## config.mk

```make
export PLATFORM = ihp-sg13g2
export DESIGN_NAME = mse_metric
export DESIGN_NICKNAME = d
export VERILOG_FILES = /design/src/rtl/mse_pkg.sv /design/src/rtl/mse_sq_pipe.sv /design/src/rtl/mse_metric.sv
export SDC_FILE = /design/constraint.sdc
export NUM_CORES = 1
export LEC_CHECK = 0
export BUFFER_PORTS_ARGS = -buffer_cell sg13g2_buf_4
export CAP_MARGIN = 25
export CORE_MARGIN = 20
export CORE_UTILIZATION = 30
export DETAILED_ROUTE_END_ITERATION = 10
export PLACE_DENSITY = 0.49
export SETUP_SLACK_MARGIN = 0.1
export SYNTH_ARGS = -nofsm -noshare
export SYNTH_HDL_FRONTEND = slang
export SYNTH_HIERARCHICAL = 1
export SYNTH_SLANG_ARGS = --single-unit
```

## constraint.sdc

```tcl
create_clock -name clk -period 8.25 [get_ports clk]
set_input_delay 1.2375 -clock clk [delete_from_list [all_inputs] [get_ports clk]]
set_output_delay 1.2375 -clock clk [all_outputs]
set_load 0.005 [all_outputs]
```

## src/rtl/mse_pkg.sv

```systemverilog
// Purpose: shared state encoding and datapath widths for the MSE metric block.
// Latency: n/a (types and constants only).
// Backpressure: n/a.
package mse_pkg;

    typedef enum logic [1:0] {
        IDLE  = 2'd0,
        RUN   = 2'd1,
        DRAIN = 2'd2
    } state_t;

    // Difference of two 16-bit signed values never overflows 17 bits.
    localparam int DIFF_W = 17;
    // |diff| <= 65535, so its square fits in 32 unsigned bits.
    localparam int SQ_W   = 32;
    localparam int MSE_W  = 32;

    // Cycles spent in DRAIN: one per pipeline stage still holding the last sample.
    localparam int DRAIN_CYC = 3;

endpackage

```

## src/rtl/mse_sq_pipe.sv

```systemverilog
// Purpose: two-stage error pipeline, S1 = diff, S2 = square and |diff|, with a valid shift.
// Latency: 2 cycles from in_vld to sq_vld.
// Backpressure: none; every valid beat is consumed, and the downstream accumulator always accepts.
//
// Ports:
//   clk, rstN           clock, async active-low reset
//   in_vld              sample pair present this cycle
//   y_exact, y_approx   16-bit signed filter outputs
//   sq_vld              S2 outputs valid
//   sq_dat              diff^2, 32-bit unsigned
//   abs_dat             |diff|, 17-bit unsigned
module mse_sq_pipe
    import mse_pkg::*;
(
    input  logic                     clk,
    input  logic                     rstN,
    input  logic                     in_vld,
    input  logic signed [15:0]       y_exact,
    input  logic signed [15:0]       y_approx,
    output logic                     sq_vld,
    output logic [SQ_W-1:0]          sq_dat,
    output logic [DIFF_W-1:0]        abs_dat
);

    logic                     diff_vld;
    logic signed [DIFF_W-1:0] diff_q;
    logic signed [DIFF_W-1:0] diff_c;
    logic [DIFF_W-1:0]        abs_c;
    logic [SQ_W-1:0]          sq_c;

    // Sign-extend both operands by one bit so the subtraction cannot overflow.
    assign diff_c = {y_exact[15], y_exact} - {y_approx[15], y_approx};

    // |diff| is at most 65535, so negating the most negative diff still fits.
    assign abs_c = diff_q[DIFF_W-1] ? $unsigned(-diff_q) : $unsigned(diff_q);

    // Squaring the magnitude keeps the multiply unsigned and 16x16; bit 16 of
    // |diff| is always zero.
    assign sq_c = {16'b0, abs_c[15:0]} * {16'b0, abs_c[15:0]};

    // S1: difference register.
    always_ff @(posedge clk or negedge rstN) begin
        if (!rstN) begin
            diff_vld <= 1'b0;
            diff_q   <= '0;
        end else begin
            diff_vld <= in_vld;
            if (in_vld) begin
                diff_q <= diff_c;
            end
        end
    end

    // S2: square and magnitude registers.
    always_ff @(posedge clk or negedge rstN) begin
        if (!rstN) begin
            sq_vld  <= 1'b0;
            sq_dat  <= '0;
            abs_dat <= '0;
        end else begin
            sq_vld <= diff_vld;
            if (diff_vld) begin
                sq_dat  <= sq_c;
                abs_dat <= abs_c;
            end
        end
    end

endmodule

```

## src/rtl/mse_metric.sv

```systemverilog
// Purpose: accumulate squared error of approximate vs exact FIR over 2^LOG2_N samples; report MSE and peak |error|.
// Latency: done pulses in the 4th cycle after the edge that accepts the last sample of a window.
// Backpressure: none; in_valid samples are taken unconditionally while RUN and ignored in IDLE and DRAIN.
//
// Ports:
//   clk, rstN           clock, async active-low reset
//   start               begin a window (IDLE only)
//   in_valid            y_exact/y_approx pair valid (RUN only)
//   y_exact, y_approx   16-bit signed filter outputs
//   busy                high in RUN or DRAIN
//   done                one-cycle pulse when mse/max_abs_err update
//   mse                 sum of squares >> LOG2_N, held
//   max_abs_err         peak |y_exact - y_approx| of last window, held
module mse_metric
    import mse_pkg::*;
#(
    parameter int LOG2_N = 10,
    parameter int ACC_W  = 48
) (
    input  logic                 clk,
    input  logic                 rstN,
    input  logic                 start,
    input  logic                 in_valid,
    input  logic signed [15:0]   y_exact,
    input  logic signed [15:0]   y_approx,
    output logic                 busy,
    output logic                 done,
    output logic [MSE_W-1:0]     mse,
    output logic [DIFF_W-1:0]    max_abs_err
);

    state_t              state_q;
    state_t              state_d;
    logic [LOG2_N-1:0]   cnt_q;
    logic [1:0]          drain_q;
    logic                accept;
    logic                last_acc;
    logic                drain_end;
    logic                win_start;

    logic                sq_vld;
    logic [SQ_W-1:0]     sq_dat;
    logic [DIFF_W-1:0]   abs_dat;

    logic [ACC_W-1:0]    acc_q;
    logic [DIFF_W-1:0]   max_q;

    assign win_start = (state_q == IDLE) && start;
    assign accept    = (state_q == RUN) && in_valid;
    // The counter wraps back to zero on the final accept, so all-ones marks
    // the last sample of the window.
    assign last_acc  = accept && (&cnt_q);
    assign drain_end = (state_q == DRAIN) && (drain_q == 2'(DRAIN_CYC - 1));

    assign busy = (state_q != IDLE);

    // Only accepted beats enter the pipeline, so stray in_valid in IDLE or
    // DRAIN never reaches the accumulator.
    mse_sq_pipe u_sq_pipe (
        .clk      (clk),
        .rstN     (rstN),
        .in_vld   (accept),
        .y_exact  (y_exact),
        .y_approx (y_approx),
        .sq_vld   (sq_vld),
        .sq_dat   (sq_dat),
        .abs_dat  (abs_dat)
    );

    // ---------------------------------------------------------------
    // FSM
    // ---------------------------------------------------------------
    always_ff @(posedge clk or negedge rstN) begin
        if (!rstN) begin
            state_q <= IDLE;
        end else begin
            state_q <= state_d;
        end
    end

    always_comb begin
        state_d = state_q;
        case (state_q)
            IDLE:    if (start)     state_d = RUN;
            RUN:     if (last_acc)  state_d = DRAIN;
            DRAIN:   if (drain_end) state_d = IDLE;
            default:                state_d = IDLE;
        endcase
    end

    // ---------------------------------------------------------------
    // Sample and drain counters
    // ---------------------------------------------------------------
    always_ff @(posedge clk or negedge rstN) begin
        if (!rstN) begin
            cnt_q   <= '0;
            drain_q <= '0;
        end else begin
            if (win_start) begin
                cnt_q <= '0;
            end else if (accept) begin
                cnt_q <= cnt_q + LOG2_N'(1);
            end

            if ((state_q != DRAIN) || drain_end) begin
                drain_q <= '0;
            end else begin
                drain_q <= drain_q + 2'd1;
            end
        end
    end

    // ---------------------------------------------------------------
    // S3: accumulator and running max
    // ---------------------------------------------------------------
    // Clearing on start is safe: in IDLE the pipeline has fully drained, so
    // no valid beat can collide with the clear.
    always_ff @(posedge clk or negedge rstN) begin
        if (!rstN) begin
            acc_q <= '0;
            max_q <= '0;
        end else if (win_start) begin
            acc_q <= '0;
            max_q <= '0;
        end else if (sq_vld) begin
            acc_q <= acc_q + ACC_W'(sq_dat);
            if (abs_dat > max_q) begin
                max_q <= abs_dat;
            end
        end
    end

    // ---------------------------------------------------------------
    // Result registers
    // ---------------------------------------------------------------
    // By the last DRAIN cycle the final sample has been folded into acc_q.
    always_ff @(posedge clk or negedge rstN) begin
        if (!rstN) begin
            done        <= 1'b0;
            mse         <= '0;
            max_abs_err <= '0;
        end else begin
            done <= drain_end;
            if (drain_end) begin
                mse         <= MSE_W'(acc_q >> LOG2_N);
                max_abs_err <= max_q;
            end
        end
    end

endmodule

```

After elaboration in Yosys (flattened, before gate mapping)
Index checks and enable logic that the tools add are counted.

storage, ports and cells
  flip-flop bits (word level) = 197
  input bits = 36
  output and inout port bits = 51
  word-level logic and storage cells = 53

cells by class
  add/subtract/negate cells = 5
  multiply operators = 1
  $lt $le $gt $ge = 1
  equal/unequal tests = 7
  muxes and demuxes = 13
  reductions and logical operators = 13

operator list
  cell                                           count
  two-way mux 48 bit                             2
  two-way mux 17 bit                             4
  adder 48 x 32 -> 48 bit                        1
  multiplier 16 x 16 -> 32 bit                   1
  two-way mux 10 bit                             2
  greater-than comparator 17 bit                 1
  negator 17 bit                                 1
  subtractor 16 x 16 -> 17 bit                   1
  adder 10 x 1 -> 10 bit, second input constant  1
  AND reduction 10 bit                           1
  two-way mux 2 bit                              4
  != test 2 bit, second input constant           4
  nonzero test 2 bit                             4
  case mux 2 bit (3 select lines)                1
  == test 2 bit, second input constant           2
  logical AND 1 bit                              4
  AND reduction 3 bit                            1
  adder 2 x 1 -> 2 bit, second input constant    1
  == test 2 x 1 -> 1 bit, second input constant  1
  zero test 2 bit                                1
  AND reduction 2 bit                            1
  logical OR 1 bit                               1

Depth between registers and ports, before layout
Gate-level depths: netlist (run 1).

  word-level depth = 5
  mapped depth = 36
  gate-level depth less buffers = 24

By module
The synthesis (run 1) kept the hierarchy.

modules (own cells, without submodules)
  module       instances  cells an instance  area each (µm²)  seq. area each (µm²)
  mse_sq_pipe  1          2673               29908.3          3233.3
  mse_metric   1          844                13340.9          6025.6

Least setup slack after synthesis (run 1)
Ideal clock, no wire load.

  path type = register to register
  from = reg u_sq_pipe.diff_q[2]
  to = reg u_sq_pipe.sq_dat[29]
  library setup time = 0.122 ns
  arrival = 3.967 ns
  data required time = 8.128 ns
  slack = 4.161 ns
  stages on the path, launching flop included = 33
  path buffers = 8
  clock period less this slack = 4.089 ns
  cells stage by stage = dfrbpq_1 buf_16 nor4_2 buf_8 nand4_1 buf_4 a221oi_1 buf_2 nor2_1 xor2_1 xnor2_1 xnor2_1 buf_8 nor3_1 a221oi_1 buf_2 a221oi_1 nor4_2 xor2_1 mux2_1 mux2_2 buf_8 and2_2 nand2b_1 a221oi_1 or3_1 and2_1 buf_8 inv_4 o21ai_1 o21ai_1 xnor2_1 mux2_1

between the ends
  word-level cells in the longest chain between the ends = 3

RTL lines
  element                           line               source
  start: declaration                mse_sq_pipe.sv:26  logic signed [DIFF_W-1:0] diff_q;
  start signal: assignment          mse_sq_pipe.sv:49  diff_q <= diff_c;
  negator 17 bit                    mse_sq_pipe.sv:35  assign abs_c = diff_q[DIFF_W-1] ? $unsigned(-diff_q) : $unsigned(diff_q);
  two-way mux 17 bit (*)            mse_sq_pipe.sv:35
  multiplier 16 x 16 -> 32 bit (*)  mse_sq_pipe.sv:39  assign sq_c = {16'b0, abs_c[15:0]} * {16'b0, abs_c[15:0]};
  end signal: assignment            mse_sq_pipe.sv:63  sq_dat <= sq_c;
  end: declaration                  mse_sq_pipe.sv:21  output logic [SQ_W-1:0] sq_dat,

Every way passes the cells marked *; elsewhere a longest branch is shown, timed or not.
A chain may end at the register's enable or synchronous reset.

Worst setup path in the final report (run 1)
  from = reg u_sq_pipe.diff_q[3]
  to = reg u_sq_pipe.sq_dat[29]

Same word-level chain as after synthesis.

==> flow_summary.toml, run 1 <==
[placement]
placed_area_mm2 = 0.0425
hpwl_um = 88700
place.gp.congestion = 0.524
post-place-ws_ps = 2330
dp.cells = 3449
io_buffers = 86

[clock_tree]
post_cts_resize_count = 0
clk-insertion-delay-late_ps = 320
postCtsHoldBufs = 0
cts.sinks = 189
clockBufferDepth = 3
cts_buffers = 49
cts_tree = "done"
cts_setup_buffers = 0
clkTransAtPathRegs_ps = 20
h-tree-depth = 5
clockRootBuffer = "buf_16"

[timing]
worst_pin_slew_ps = 803
max-slew-margin-rel_pct = 68.0
drv_slew = 0
fin_crit_ps = 6020
finalSetupViolCount = 0
timing.fmax_ghz = 0.166
timing.setup.tns_ps = 0
worst_slack_ps = 2230
finalHoldViolations = 0
timing.final.crit_share_pct = 73.0
worst_clock_skew_ps = 21.8
drv_fanout = 1
rsz0062_at_grt = "no"

[detailed_routing]
first_pass_iters = 5
vias = 23800
routed_via_density = 6.81
wl_per_cell_um = 30.8
drc = 0
routed_wirelength_um = 108000
drt_iter0_markers = 1462
ant_nets = 0

[global_route]
grt_usage_pct = 7.83
grt_max_degree = 17
overflow = 0
grt_pass1_vias = 23700
grt_pass1_wl_um = 164000
antenna_found_initial = 0

[synthesis]
synth_xor_area_share_pct = 13.6
synth_area_leader_cell = "dfrbpq_1"
ys_top_cells_by_area = "dfrbpq_1 21%, xnor2_1 9.8%, o21ai_1 7.0%"
mappedNetlistArea_mm2 = 0.0433
post-synth-top-count-cell = "nor2_1"
synthSimpleGateAreaFrac_pct = 28.8
yosysUniqueCellTypes = 41
synth_flop_cell = "dfrbpq_1"
yosys.area.top_type_share_pct = 21.4
synth_comb_area_leader = "simple AND/OR/NAND/NOR gates"
synth_seq_cells = 189
yosysWarnings = 4
synthCells = 3517
synthTopCellsByCount = "379 x nor2_1, 333 x o21ai_1, 310 x nand2_1, 291 x xnor2_1, 245 x buf_1"
synth_nets = 3553
synth_compound_area_share_pct = 20.6
synth.area.mux_share_pct = 5.55
avgSynthCellArea_um2 = 12.3
seq_area_frac_synth_pct = 21.4

[final_layout]
final_cells = 3501
drive_above_1_share_pct = 5.37
antenna_cells = 0
fin_area_mm2 = 0.0448
nets = 3536
areaGrowthSynthToFinish_pct = 3.53
nFillCells = 9678

[floorplanning]
start_util_pct = 30.5
tap_cells = 0
core_mm2 = 0.142
num_rows = 99
fp.dieW_um = 420
dieArea_mm2 = 0.176
fp.dieH_um = 420
io_pins = 87

[critical_path]
cp-start-kind = "flip-flop"
max_stage_delay_ps = 730
path_buf_inv = 6
cp.arrival_ps = 6210
worstSetupPathType = "flip-flop to flip-flop"
required_ps = 8430
crit_slowest_cell = "a221oi_1"
path_max_fanout = 8
cp_top_family = "compound AO/OA/AOI/OAI gates"
end_kind = "flip-flop"

[min_path]
hp-class = "flip-flop to flip-flop"

[run_status]
status = "finished, violations left"
violations = "max-fanout violations"

[run]
cap_violations = 0
## registers in the layout, summed over array words and instances, names as in the netlist
register,cells
drain_q,2
cnt_q,10
u_sq_pipe/abs_dat,16
mse,32
u_sq_pipe/sq_dat,31
max_abs_err,17
state_q,2
acc_q,42
u_sq_pipe/diff_vld,1
done,1
max_q,17
u_sq_pipe/diff_q,17
u_sq_pipe/sq_vld,1
## per-layer routing
layer	wire length (um)	GRT usage (%)	up-vias
Metal1	-	-	12100
Metal2	52000	18.0	11100
Metal3	51200	13.6	678
Metal4	4490	0.0943	22
Metal5	131	0	-
## through the flow
stage	hold slack (ps)	utilization (%)
2_1_floorplan	191	-
3_5_place_dp	258	30.0
3_3_place_gp	256	30.0
4_1_cts	265	31.6
5_1_grt	286	31.6
6_report	266	31.6
## cell families after synthesis
| group | after synthesis |
|---|---|
| xor gates and xnor gates | 404 |
| buffers and inverters | 510 |
| and+or+nand+nor | 1425 |
| other | 1 |
| muxes | 131 |
| AOI/OAI and AO/OA | 857 |
| DFF | 189 |
## layout make-up
type                            instances  area (um^2)  area share, %
Sequential cell                       189         9260           20.7
Timing Repair Buffer                  335         3060           6.82
Tie cell                                1         7.26         0.0162
Clock inverter                          3         16.3         0.0365
Inverter                              107          591           1.32
Clock buffer                           49         2220           4.96
Multi-Input combinational cell       2817        29600           66.2
## path summary, 6_finish.rpt
| kind | slack (ps) | endpoint | cells past startpoint | start |
|---|---|---|---|---|
| setup / recovery | 2230 | u_sq_pipe/sq_dat[29]$_DFFE_PN0P_ | 29 | u_sq_pipe/diff_q[3]$_DFFE_PN0P_ |
| hold / removal | 270 | drain_q[1]$_DFF_PN0_ | 1 | drain_q[1]$_DFF_PN0_ |
| setup reg to reg | 2230 | u_sq_pipe/sq_dat[29]$_DFFE_PN0P_ | 29 | u_sq_pipe/diff_q[3]$_DFFE_PN0P_ |
| hold reg to reg | 270 | drain_q[1]$_DFF_PN0_ | 1 | drain_q[1]$_DFF_PN0_ |
| max in group asynchronous | 6040 | u_sq_pipe/sq_dat[19]$_DFFE_PN0P_ | 5 | rstN |
| min in group asynchronous | 1140 | max_abs_err[2]$_DFFE_PN0P_ | 1 | rstN |
## cell usage in the layout (no fill, tap or decap), types with 100 or more instances in the layout
cell	count
a21o_1	100
a21oi_1	243
a221oi_1	100
buf_1	249
dfrbpq_1	189
inv_1	107
mux2_1	129
nand2_1	310
nand3_1	120
nor2_1	379
o21ai_1	333
xnor2_1	291
xor2_1	113
Power of run 1 is left out: the tool's default activity adds up to more than one toggle a clock period on the data nets, which glitch-free logic cannot reach.
==> run 2: changes to the inputs <==
==> constraint.sdc (replaced) <==
create_clock -name clk -period 6.25 [get_ports clk]
set_input_delay 0.9375 -clock clk [delete_from_list [all_inputs] [get_ports clk]]
set_output_delay 0.9375 -clock clk [all_outputs]
set_load 0.005 [all_outputs]
==> run 2 against run 1 <==
Net effect: the run still ends with max-fanout violations unresolved; core utilization about the same; register-to-register slack got worse by 1500 ps; cell count grew 0.17%; critical path depth decreased by 3; critical path type unchanged.
==> flow_summary.toml, run 2 (synthesized netlist as in run 1, its figures left out) <==
[run_status]
status = "finished, violations left"
violations = "max-fanout violations"

[detailed_routing]
routed_via_density = 6.83
first_pass_iters = 5
vias = 24000
metal3WireLength_um = 51300
routed_wirelength_um = 108000
drc = 0
wl_metal4_um = 4790
drt_iter0_markers = 1478
wl_per_cell_um = 30.9
ant_nets = 0
drt-metal2-wl_um = 52100

[timing]
finalHoldViolations = 0
drv_fanout = 1
worst_pin_slew_ps = 818
worst_clock_skew_ps = 17.6
timing.final.crit_share_pct = 87.8
finalSetupViolCount = 0
drv_slew = 0
rsz0062_at_grt = "no"
fin_crit_ps = 5490
timing.fmax_ghz = 0.182
max-slew-margin-rel_pct = 67.4
timing.setup.tns_ps = 0

[final_layout]
largestRegisters = "acc_q (42), mse (32), u_sq_pipe/sq_dat (31)"
antenna_cells = 0
largest_register_ffs = 42
nFillCells = 9725
areaGrowthSynthToFinish_pct = 3.65
final_cell_mix = "379 x nor2_1, 333 x o21ai_1, 310 x nand2_1"
nets = 3542
layout_commonest_cell = "nor2_1"
drive_above_1_share_pct = 5.47
regMostFlops = "acc_q"

[global_route]
grt_usage_pct = 7.81
grt_pass1_wl_um = 164000
grt_pass1_vias = 23500
overflow = 0
grt_max_degree = 17
antenna_found_initial = 0

[min_path]
min_to = "drain_q[1]$_DFF_PN0_"
hold-path-cell-count = 1
hp-class = "flip-flop to flip-flop"
hold_path_startpoint = "drain_q[1]$_DFF_PN0_"

[critical_path]
critPathLaunch = "u_sq_pipe/diff_q[3]$_DFFE_PN0P_"
crit_slowest_cell = "a221oi_1"
rr_startpoint = "u_sq_pipe/diff_q[3]$_DFFE_PN0P_"
max_stage_delay_ps = 690
cp_top_family = "compound AO/OA/AOI/OAI gates"
worstSetupPathType = "flip-flop to flip-flop"
cp.arrival_ps = 5680
path_max_fanout = 8
path_common_cell = "o21ai_1"
rr_worst_depth = 26
r2r-end = "u_sq_pipe/sq_dat[24]$_DFFE_PN0P_"
required_ps = 6450
path_buf_inv = 2
r2r_slack_ps = 760
cp-start-kind = "flip-flop"
end_kind = "flip-flop"

[floorplanning]
dieArea_mm2 = 0.176
io_pins = 87
start_util_pct = 30.5
fp.dieW_um = 420
num_rows = 99
core_mm2 = 0.142
fp.dieH_um = 420
tap_cells = 0

[clock_tree]
clockBufferDepth = 3
clockRootBuffer = "buf_16"
cts_buffers = 49
cts.sinks = 189
clk-insertion-delay-late_ps = 320
post_cts_resize_count = 0
postCtsHoldBufs = 0
h-tree-depth = 5
cts_tree = "done"
clkTransAtPathRegs_ps = 20
cts_setup_buffers = 0

[run]
cap_violations = 0

[placement]
place.gp.congestion = 0.525
io_buffers = 86
hpwl_um = 89500
==> run 2: cell count changes in the layout (fill, tap and decap cells not counted), sizes merged <==
cell  previous run  this run
buf            384       390
==> run 2: cell type report <==
class / count / area (um^2) / share of cell area [%]
Multi-Input combinational cell: 2817 / 29600 / 66.1
Sequential cell: 189 / 9260 / 20.7
Timing Repair Buffer: 341 / 3110 / 6.93
Clock buffer: 49 / 2220 / 4.96
Inverter: 107 / 591 / 1.32
Clock inverter: 3 / 16.3 / 0.0364
Tie cell: 1 / 7.26 / 0.0162
==> run 2: worst max path at each step <==
stage          cells past startpoint                          endpoint  slack (ps)
3_5_place_dp                      26  u_sq_pipe/sq_dat[30]$_DFFE_PN0P_         790
4_1_cts                           26  u_sq_pipe/sq_dat[30]$_DFFE_PN0P_         800
3_3_place_gp                      26  u_sq_pipe/sq_dat[30]$_DFFE_PN0P_         810
5_1_grt                           26  u_sq_pipe/sq_dat[28]$_DFFE_PN0P_         370
6_report                          26  u_sq_pipe/sq_dat[24]$_DFFE_PN0P_         760
2_1_floorplan                     32  u_sq_pipe/sq_dat[29]$_DFFE_PN0P_        2160
==> run 2: metal layers <==
metal   GRT usage [%]  part of all wire [%]
Metal2           18.0                    48
Metal5         0.0249                  0.21
Metal3           13.5                    47
Metal4          0.137                   4.4
==> run 2: per-stage QoR <==
stage / instances / worst slack (ps) / utilization (%) / area (um^2) / hold WS [ps]
floorplan: 3517 / 2160 / - / 43300 / 191
global placement: 3455 / 807 / 30.0 / 42600 / 258
detailed placement: 3455 / 790 / 30.0 / 42600 / 263
CTS: 3507 / 801 / 31.6 / 44800 / 267
global route: 3507 / 367 / 31.6 / 44800 / 276
finish: 3507 / 764 / 31.6 / 44800 / 270
Power of run 2 is left out for the same reason.
==> run 3: changes to the inputs <==
--- a/config.mk
+++ b/config.mk
@@ -9,6 +9,7 @@
 export CAP_MARGIN = 25
 export CORE_MARGIN = 20
 export CORE_UTILIZATION = 30
+export CTS_BUF_LIST = sg13g2_buf_8
 export DETAILED_ROUTE_END_ITERATION = 10
 export PLACE_DENSITY = 0.49
 export SETUP_SLACK_MARGIN = 0.1
==> run 3 against run 2 <==
Net effect: the run still ends with max-fanout violations unresolved; die area unchanged; non-clock buffer count unchanged; final area decreased by 2.4%; hold slack improved by 3.0 ps; worst setup slack got worse by 8.7 ps; sequential share of layout area increased by 0.50 points; via count decreased by 0.13%; sequential cell count unchanged; highest routed layer unchanged.
==> flow_summary.toml, run 3 (synthesized netlist as in run 1, its figures left out) <==
[run_status]
status = "finished, violations left"
violations = "max-fanout violations"

[timing]
timing.setup.tns_ps = 0
whs_ps = 273
rsz0062_at_grt = "no"
worst_pin_slew_ps = 806
finalSetupViolCount = 0
finalHoldViolations = 0
drv_fanout = 1
fin_crit_ps = 5500
timing.final.crit_share_pct = 87.9
worst_clock_skew_ps = 24.0
max-slew-margin-rel_pct = 67.9
timing.fmax_ghz = 0.182
drv_slew = 0

[detailed_routing]
vias = 23900
routed_wirelength_um = 108000
drt_iter0_markers = 1422
drc = 0
routed_via_density = 6.83
first_pass_iters = 5
ant_nets = 0
wl_per_cell_um = 30.9

[clock_tree]
clkTransAtPathRegs_ps = 30
clk-insertion-delay-late_ps = 350
clockBufferDepth = 3
h-tree-depth = 5
post_cts_resize_count = 0
postCtsHoldBufs = 0
cts_tree = "done"
clockRootBuffer = "buf_8"
cts.sinks = 189
cts_buffers = 49
cts_setup_buffers = 0

[global_route]
grt_pass1_wl_um = 164000
grt_usage_pct = 7.80
grt_pass1_vias = 23500
overflow = 0
grt_max_degree = 17
antenna_found_initial = 0

[critical_path]
worstSetupPathType = "flip-flop to flip-flop"
cp-start-kind = "flip-flop"
r2r_slack_ps = 750
required_ps = 6470
cp.arrival_ps = 5720
end_kind = "flip-flop"
max_stage_delay_ps = 420
path_buf_inv = 2
crit_slowest_cell = "nor2_1"
path_max_fanout = 8
rr_worst_depth = 26
cp_top_family = "compound AO/OA/AOI/OAI gates"
r2r-end = "u_sq_pipe/sq_dat[30]$_DFFE_PN0P_"
rr_startpoint = "u_sq_pipe/diff_q[2]$_DFFE_PN0P_"

[floorplanning]
tap_cells = 0
fp.dieH_um = 420
core_mm2 = 0.142
start_util_pct = 30.5
dieArea_mm2 = 0.176
io_pins = 87
num_rows = 99
fp.dieW_um = 420

[placement]
io_buffers = 86
hpwl_um = 89500
place.gp.congestion = 0.525
placed_area_mm2 = 0.0426

[final_layout]
largestRegisters = "acc_q (42), mse (32), u_sq_pipe/sq_dat (31)"
antenna_cells = 0
drive_above_1_share_pct = 5.47
fin_area_mm2 = 0.0438
final_cell_mix = "379 x nor2_1, 333 x o21ai_1, 310 x nand2_1"
largest_register_ffs = 42
regMostFlops = "acc_q"
nets = 3542
areaGrowthSynthToFinish_pct = 1.18
final_util_pct = 30.8
nFillCells = 9803
layout_commonest_cell = "nor2_1"

[min_path]
hold-path-cell-count = 1
min_to = "drain_q[1]$_DFF_PN0_"
hold_path_startpoint = "drain_q[1]$_DFF_PN0_"
hp-class = "flip-flop to flip-flop"

[run]
cap_violations = 0
## run 3: cell types whose count changed in the layout (fill, tap and decap cells not counted)
| cell | previous run | this run |
|---|---|---|
| buf_16 | 49 | 0 |
| buf_8 | 0 | 49 |
## run 3: worst max-delay path by stage
stage / from / endpoint / cells after the start
2_1_floorplan: u_sq_pipe/diff_q[2]$_DFFE_PN0P_ / u_sq_pipe/sq_dat[29]$_DFFE_PN0P_ / 32
3_3_place_gp: u_sq_pipe/diff_q[2]$_DFFE_PN0P_ / u_sq_pipe/sq_dat[30]$_DFFE_PN0P_ / 26
3_5_place_dp: u_sq_pipe/diff_q[2]$_DFFE_PN0P_ / u_sq_pipe/sq_dat[30]$_DFFE_PN0P_ / 26
4_1_cts: u_sq_pipe/diff_q[2]$_DFFE_PN0P_ / u_sq_pipe/sq_dat[30]$_DFFE_PN0P_ / 26
5_1_grt: u_sq_pipe/diff_q[3]$_DFFE_PN0P_ / u_sq_pipe/sq_dat[28]$_DFFE_PN0P_ / 26
6_report: u_sq_pipe/diff_q[2]$_DFFE_PN0P_ / u_sq_pipe/sq_dat[30]$_DFFE_PN0P_ / 26
## run 3: per-layer routing
layer   routed length [um]  vias up  GRT usage, %
Metal2               52500    11200          17.9
Metal3               51300      642          13.5
Metal5                 242        -        0.0249
Metal1                   -    12100             -
Metal4                4360       20         0.137
## run 3: cell type report
type,instances,area (um^2),share of cell area (%)
Multi-Input combinational cell,2817,29600,67.7
Sequential cell,189,9260,21.2
Timing Repair Buffer,341,3110,7.10
Clock buffer,49,1160,2.64
Inverter,107,591,1.35
Clock inverter,3,16.3,0.0373
Tie cell,1,7.26,0.0166
## run 3: metrics by stage
step	setup WS [ps]	cells
6_report	755	3507
5_1_grt	247	3507
4_1_cts	784	3507
2_1_floorplan	2160	3517
3_5_place_dp	790	3455
3_3_place_gp	807	3455
Power of run 3 is left out for the same reason.
